[src/rtl/clk_en_divider.sv]
// -----------------------------------------------------------------------------
// clk_en_divider
//
// Programmable divide-by-N stage. Produces a one-cycle enable strobe (tick)
// and a registered square wave (div_clk), both in the clk domain, so that
// downstream stages can use tick as a clock enable instead of a derived clock.
// The divisor may be changed at run time; while counting, a new divisor is
// held pending and applied at the next period boundary so no period is cut
// short or stretched.
//
// Ports:
//   clk       in   system clock, all logic on rising edge
//   reset     in   synchronous, active-high reset (dominates load and en)
//   en        in   count enable; 0 freezes phase and div_clk, forces tick low
//   load      in   one-cycle request to take div_val as the new divisor
//   div_val   in   requested divisor N (WIDTH bits); 0 and 1 clamp to 2
//   tick      out  one-cycle strobe in the last cycle of each period
//   div_clk   out  square wave: low for floor(N/2), high for ceil(N/2) cycles
//   phase     out  current counter value, 0..N-1
//   upd_pend  out  a new divisor has been captured but not yet applied
// -----------------------------------------------------------------------------
module clk_en_divider #(
  parameter int unsigned WIDTH       = 8,
  parameter int unsigned DEFAULT_DIV = 4
) (
  input  logic             clk,
  input  logic             reset,
  input  logic             en,
  input  logic             load,
  input  logic [WIDTH-1:0] div_val,
  output logic             tick,
  output logic             div_clk,
  output logic [WIDTH-1:0] phase,
  output logic             upd_pend
);

  // Divisors below 2 cannot produce a distinct terminal cycle, so force 2.
  function automatic logic [WIDTH-1:0] clamp_div(input logic [WIDTH-1:0] x);
    logic [WIDTH-1:0] r;
    if (x < WIDTH'(2)) begin
      r = WIDTH'(2);
    end else begin
      r = x;
    end
    return r;
  endfunction

  localparam logic [WIDTH-1:0] DEFAULT_DIV_C =
    (DEFAULT_DIV < 32'd2) ? WIDTH'(2) : WIDTH'(DEFAULT_DIV);

  logic [WIDTH-1:0] phase_r;
  logic [WIDTH-1:0] div_r;
  logic [WIDTH-1:0] pend_r;
  logic             upd_pend_r;
  logic             tick_r;
  logic             div_clk_r;

  logic [WIDTH-1:0] phase_s;
  logic [WIDTH-1:0] div_s;
  logic [WIDTH-1:0] pend_s;
  logic             upd_pend_s;
  logic             tick_s;
  logic             div_clk_s;
  logic [WIDTH-1:0] load_val_s;
  logic             terminal_s;

  // Next-state evaluation; outputs are derived from the next phase/divisor so
  // the registered tick and div_clk line up with the registered phase.
  always_comb begin
    load_val_s = clamp_div(div_val);
    // div_r >= 2 always, so div_r - 1 never underflows.
    terminal_s = (phase_r == (div_r - WIDTH'(1)));

    phase_s    = phase_r;
    div_s      = div_r;
    pend_s     = pend_r;
    upd_pend_s = upd_pend_r;
    tick_s     = 1'b0;
    div_clk_s  = div_clk_r;

    if (!en) begin
      if (load) begin
        // Frozen stage: nothing is mid-period, so restart with the new N now.
        div_s      = load_val_s;
        phase_s    = '0;
        div_clk_s  = 1'b0;
        upd_pend_s = 1'b0;
      end else begin
        phase_s    = phase_r;
        div_clk_s  = div_clk_r;
      end
    end else begin
      if (terminal_s) begin
        phase_s = '0;
        if (load) begin
          // Request arriving on the wrap itself is taken at this boundary.
          div_s      = load_val_s;
          upd_pend_s = 1'b0;
        end else if (upd_pend_r) begin
          div_s      = pend_r;
          upd_pend_s = 1'b0;
        end else begin
          div_s      = div_r;
        end
      end else begin
        phase_s = phase_r + WIDTH'(1);
        if (load) begin
          // Last request wins; apply point stays at the current wrap.
          pend_s     = load_val_s;
          upd_pend_s = 1'b1;
        end else begin
          pend_s     = pend_r;
        end
      end
      tick_s    = (phase_s == (div_s - WIDTH'(1)));
      div_clk_s = (phase_s >= (div_s >> 1));
    end
  end

  // State and output registers with synchronous reset.
  always_ff @(posedge clk) begin
    if (reset) begin
      phase_r    <= '0;
      div_r      <= DEFAULT_DIV_C;
      pend_r     <= '0;
      upd_pend_r <= 1'b0;
      tick_r     <= 1'b0;
      div_clk_r  <= 1'b0;
    end else begin
      phase_r    <= phase_s;
      div_r      <= div_s;
      pend_r     <= pend_s;
      upd_pend_r <= upd_pend_s;
      tick_r     <= tick_s;
      div_clk_r  <= div_clk_s;
    end
  end

  assign tick     = tick_r;
  assign div_clk  = div_clk_r;
  assign phase    = phase_r;
  assign upd_pend = upd_pend_r;

endmodule

[config.mk]
export PLATFORM = ihp-sg13g2
export DESIGN_NAME = clk_en_divider
export DESIGN_NICKNAME = d
export VERILOG_FILES = /design/src/rtl/clk_en_divider.sv
export SDC_FILE = /design/constraint.sdc
export NUM_CORES = 1
export LEC_CHECK = 0
export BUFFER_PORTS_ARGS = -buffer_cell sg13g2_buf_2
export CORE_ASPECT_RATIO = 0.9
export CORE_MARGIN = 22
export CORE_UTILIZATION = 62
export DETAILED_ROUTE_END_ITERATION = 6
export PLACE_DENSITY = 0.83
export SLEW_MARGIN = 30
export SYNTH_ARGS = -nofsm -noshare
export SYNTH_HDL_FRONTEND = slang
export SYNTH_SLANG_ARGS = --single-unit
[constraint.sdc]
create_clock -name clk -period 2.85 [get_ports clk]
set_input_delay 0.4275 -clock clk [delete_from_list [all_inputs] [get_ports clk]]
set_output_delay 0.4275 -clock clk [all_outputs]
set_load 0.02 [all_outputs]
# ---- Word-level counts from Yosys, hierarchy flattened
# Index checks and enable logic that the tools add are counted.
# W data, S select, Z words.
dict set report word_totals {
  register_bits 27
  input_bits 12
  output_inout_bits 11
  elab_cells 36
}
dict set report classes {
  add_sub_neg 3
  magnitude_cmp 2
  n_eq_ne 2
  mux 16
  n_bitwise 2
  reduce_logical 5
}
# operator count
set ops {}
lappend ops {{$mux W8} 11}
lappend ops {{$eq A8 B8 Y1} 2}
lappend ops {{$sub A8 B1 Y8 const B} 2}
lappend ops {{$add A8 B1 Y8 const B} 1}
lappend ops {{$ge A8 B7 Y1} 1}
lappend ops {{$lt A8 B2 Y1 const B} 1}
lappend ops {{$mux W1} 5}
lappend ops {{$reduce_bool A2 Y1} 2}
lappend ops {{$reduce_and A3 Y1} 1}
lappend ops {{$not A1 Y1} 2}
lappend ops {{$reduce_and A2 Y1} 1}
lappend ops {{$reduce_or A2 Y1} 1}

# ---- Longest topological paths before layout
dict set report logic_depth {
  ltp_word 7
  ltp_mapped 12
  mapped_depth_nobuf 9
}

# ---- Worst setup path before layout
# No wires, ideal clock.
dict set report synth_path {
  path_kind {register to register}
  startpoint {reg div_r[0]}
  endpoint {reg tick_r, in the netlist tick}
  arrival_time_ns 1.587
  required_ns 2.715
  setup_slack_ns 1.127
  stages_incl_launch_ff 11
  path_buffers 1
  period_less_slack_ns 1.723
  cell_sequence {dfrbpq_1 > buf_8 > nor4_2 > a21oi_1 > or4_1 > a21o_2 > or3_1 > a22oi_1 > nand2b_1 > mux2_1 > nor4_2}
}
dict set report synth_between {
  elab_chain_cells 6
}
# element line
set synth_rtl {}
lappend synth_rtl {{start, declared} 52} ;# logic [WIDTH-1:0] div_r;
lappend synth_rtl {{start signal, assigned} 131} ;# div_r <= div_s;
lappend synth_rtl {{$sub A8 B1 Y8 / $mux W8 (equally long branches)} {72, 99}}
lappend synth_rtl {{$eq A8 B8 Y1 / $mux W8 (equally long branches)} {72, 95}}
lappend synth_rtl {{$mux W8} 93} ;# if (terminal_s) begin
lappend synth_rtl {{$mux W8} 81} ;# if (!en) begin
lappend synth_rtl {{$sub A8 B1 Y8} 115} ;# tick_s = (phase_s == (div_s - WIDTH'(1)));
lappend synth_rtl {{$eq A8 B8 Y1 *} 115}
lappend synth_rtl {{end signal, assigned} 134} ;# tick_r <= tick_s;
lappend synth_rtl {{end, declared} 55} ;# logic tick_r;
# Every way passes the cells marked *; elsewhere a longest branch is shown, timed or not. The select of a mux whose other input is x is not followed.
# A chain may end at the register's enable or synchronous reset.

# ---- Worst setup path after layout
dict set report layout_path {
  startpoint {reg div_r[3]}
  endpoint {reg div_clk_r, in the netlist div_clk}
}
dict set report layout_between {
  elab_chain_cells 6
}
# element line
set layout_rtl {}
lappend layout_rtl {{$sub A8 B1 Y8 / $mux W8 (equally long branches)} {72, 99}}
lappend layout_rtl {{$eq A8 B8 Y1 / $mux W8 (equally long branches)} {72, 95}}
lappend layout_rtl {{$mux W8} 93}
lappend layout_rtl {{$mux W8} 81}
lappend layout_rtl {{$ge A8 B7 Y1 *} 116} ;# div_clk_s = (phase_s >= (div_s >> 1));
lappend layout_rtl {{$mux W1 *} 81}
lappend layout_rtl {{end signal, assigned} 135} ;# div_clk_r <= div_clk_s;
lappend layout_rtl {{end, declared} 56} ;# logic div_clk_r;
# Marked as above.

==> out/metrics.csv <==
metric,value,unit
final std cells w/o fill,387,
count of pins on the block boundary,23,
"top cells by count, synth","38 x sg13g2_o21ai_1, 35 x sg13g2_nor2_1, 28 x sg13g2_nand2_1",
# Taps,0,
part of the total power dissipated in the clock network,0.179,
final non-filler cell area,4700,um^2
Max IR drop VDD,2.75,mV
final cycle utilization of the critical path,0.751,
highest-delay cell along the critical path,sg13g2_nor4_2,
post-synth design cell area,4320,um^2
Post-CTS Resized,0,
worst hold-check path type,flop to flop,
switching power summed over all nets,0.195,mW
share of post-route cells with drive strength above 1,0.103,
pins over their fanout limit,0,
"CP delay by family, top",simple AND/OR/NAND/NOR gates,
share of the synthesized netlist area taken by xor and xnor gates,0.0571,
status,completed,
count of pins over their slew limit,0,
number of distinct standard cells referenced by the synthesized netlist,39,
switching portion of total power,0.230,
post-layout min period,2140,ps
total core area,6640,um^2
DR WL Metal4,345,um
Comb pwr share,0.186,
Setup CP Type,flop to flop,
kind of capture point of the worst setup path,flop,
Synth area leader,sg13g2_dfrbpq_1,
via count of the first global-routing pass,2403,
global-route layer with the greatest usage,Metal2,
Max Cap Viol,0,
Metal2 capacity usage during global routing,0.188,
most instantiated library cell after synthesis,sg13g2_o21ai_1,
Metal3 capacity usage during global routing,0.119,
startpoint types,flop,
vertical die dimension,123,um
most frequent cell on the critical path,sg13g2_a22oi_1,
largest net degree at the start of global routing,9,
Post-route DRC,0,
dominant register cell in the synthesized netlist,sg13g2_dfrbpq_1,
number of buffers inserted for hold repair after clock tree synthesis,0,
"Arr. time, crit path",2200,ps
register share of total power,0.635,
worst-skew pair later-pin latency,200,ps
number of port buffers,22,
Max Fanout on Critical Path,8,
synth-to-layout area growth,8.69,%
critical-path cell list,nor4_2 > a21oi_1 > or4_1 > a21o_2 > nor2_2 > buf_1 > a22oi_1 > a22oi_1 > nand4_1 > o21ai_1,
Metal4 track demand over resource in global routing,0,
total clock buffers created by CTS,5,
compound-cell area share of the yosys netlist,0.202,
TritonCTS clock tree,done,
"Req. time, crit path",2910,ps
GRT Resource Usage Total,0.0746,
routed length on Metal2,4.48,mm
global-route wire length before repair,14.3,mm
register area share after synthesis,0.306,
largest incremental delay on the critical path,330,ps
internal power,0.654,mW
unrepaired setup endpoints after global routing,false,
number of nets in the layout,400,
Max-slew headroom,0.851,
post-synthesis area per instance,13.1,um^2
number of nets still failing antenna checks after routing,0,
total leakage power,132,nW
worst path buffer plus inverter count,1,
final total negative setup slack,0,ps
power density over cell area,181,nW/um^2
routed length on Metal3,3.94,mm
synth top area cells,"sg13g2_dfrbpq_1 31%, sg13g2_o21ai_1 8.0%, sg13g2_nor2_1 5.9%",
count of antenna diodes in the layout,0,
total half-perimeter wirelength after legalization and detailed placement,6.97,mm
Worst Clk Skew,7.64,ps
FMAX,467,MHz
clock slew at the register clock pins of the worst setup and hold paths,50,ps
"wirelength, routed",8.77,mm
dominant combinational cell family by area after synthesis,simple AND/OR/NAND/NOR gates,
root buf cell,sg13g2_buf_4,
routed via count divided by cell count,6.29,
Clock Tree Buf Depth,2,
area share of the leading cell type in the synthesized netlist,0.306,
count of state elements after synthesis,27,
leftover overflow at the end of global routing,0,
DIE WIDTH,132,um
Final setup viols,0,
"share of synthesized cell area in and, or, nand and nor gates",0.310,
number of cells in the design after placement,381,
First DRT Iteration DRCs,184,
count of TritonRoute iterations in the first routing pass,4,
worst-margin pin slew,374,ps
Site Rows,20,
Initial Utilization,0.651,
via count,2436,
total cell area at the placement stage,4620,um^2
Final Hold Viols,0,
number of setup buffers added after CTS,0,
number of antenna violations at the first check in global routing,0,
WL per Instance,22.7,um
cell count after synthesis,330,
count of H-tree levels built during CTS,2,
share of cell area taken by muxes after synthesis,0.0386,
CTS sink count,27,
die area,16300,um^2
last weighted congestion value of the routability-driven placer,0.487,
yosys synthesis warning count,1,
-- cells in the final DEF, fill, tap and decap left out, types with 2 or more instances in the layout --
cell type / netlist / routed
sg13g2_buf_4: 4 / 5
sg13g2_nand2_1: 28 / 28
sg13g2_a21o_1: 2 / 2
sg13g2_and2_1: 9 / 9
sg13g2_nand2b_1: 11 / 11
sg13g2_a22oi_1: 18 / 18
sg13g2_or2_1: 3 / 3
sg13g2_buf_2: 1 / 22
sg13g2_inv_1: 17 / 18
sg13g2_buf_1: 12 / 25
sg13g2_nand4_1: 6 / 6
sg13g2_a21oi_1: 21 / 21
sg13g2_xor2_1: 8 / 8
sg13g2_nor4_1: 4 / 4
sg13g2_nand3_1: 17 / 17
sg13g2_nor2b_1: 9 / 9
sg13g2_nand2_2: 2 / 2
sg13g2_mux2_1: 7 / 7
sg13g2_tiehi: 1 / 27
sg13g2_nor3_1: 13 / 13
sg13g2_or3_1: 3 / 3
sg13g2_dfrbpq_1: 27 / 27
sg13g2_a221oi_1: 5 / 5
sg13g2_nor4_2: 2 / 2
sg13g2_mux2_2: 2 / 2
sg13g2_a21oi_2: 2 / 2
sg13g2_xnor2_1: 9 / 9
sg13g2_nor2_1: 35 / 35
sg13g2_o21ai_1: 38 / 38
-- registers in the layout, indices dropped and copies added (netlist names) --
signal	count
div_r	8
pend_r	8
phase	8
div_clk	1
tick	1
upd_pend	1
-- final cells by class --
cell class,count,area (um^2)
Inverter,17,92.5
Multi-Input combinational cell,263,2630
Clock buffer,5,72.6
Clock inverter,1,5.44
Sequential cell,27,1320
Timing Repair Buffer,47,381
Fill cell,375,1940
Tie cell,27,196
-- power by group through the flow --
stage / combinational, mW / sequential (mW) / clock, mW
detailed placement: 0.153 / 0.547 / 0
global route: 0.174 / 0.541 / 0.171
finish: 0.158 / 0.540 / 0.152
floorplan: 0.126 / 0.543 / 0
CTS: 0.154 / 0.540 / 0.158
global placement: 0.150 / 0.547 / 0
-- path summary, 6_finish.rpt --
kind / from / endpoint / slack, ps / cells past startpoint
max: div_r[3] / div_clk / 710 / 10
min: pend_r[2] / pend_r[2] / 310 / 2
max reg2reg: div_r[3] / div_clk / 710 / 10
min reg2reg: pend_r[2] / pend_r[2] / 310 / 2
-- stage by stage --
step / setup slack (ps) / util / power, mW / hold slack [ps]
2_1_floorplan: 1130 / - / 0.669 / 276
5_1_grt: 561 / 0.707 / 0.886 / 316
4_1_cts: 777 / 0.707 / 0.852 / 310
3_5_place_dp: 812 / 0.696 / 0.700 / 297
6_report: 710 / 0.707 / 0.850 / 305
3_3_place_gp: 800 / 0.696 / 0.697 / 286
-- tightest hold or removal path, cell delays in order, from the launching register on --
cell             delay, ps
sg13g2_dfrbpq_1        190
sg13g2_nand2_1          30
sg13g2_a21oi_1          50
-- metal layers --
metal | vias up | share of wire
Metal3 | 82 | 0.45
Metal5 | - | 0
Metal4 | 0 | 0.039
Metal1 | 1258 | -
Metal2 | 1096 | 0.51
-- kinds of logic (layout without fill, tap and decap cells) --
| kind of cell | count (synthesis) | in the layout |
|---|---|---|
| simple gates | 150 | 150 |
| compound gates | 87 | 87 |
| buf+inv | 39 | 70 |
| flops | 27 | 27 |
| xor+xnor | 17 | 17 |
| mux | 9 | 9 |
| other cells | 1 | 27 |
Note: power is estimated with default switching activity, not from simulation.
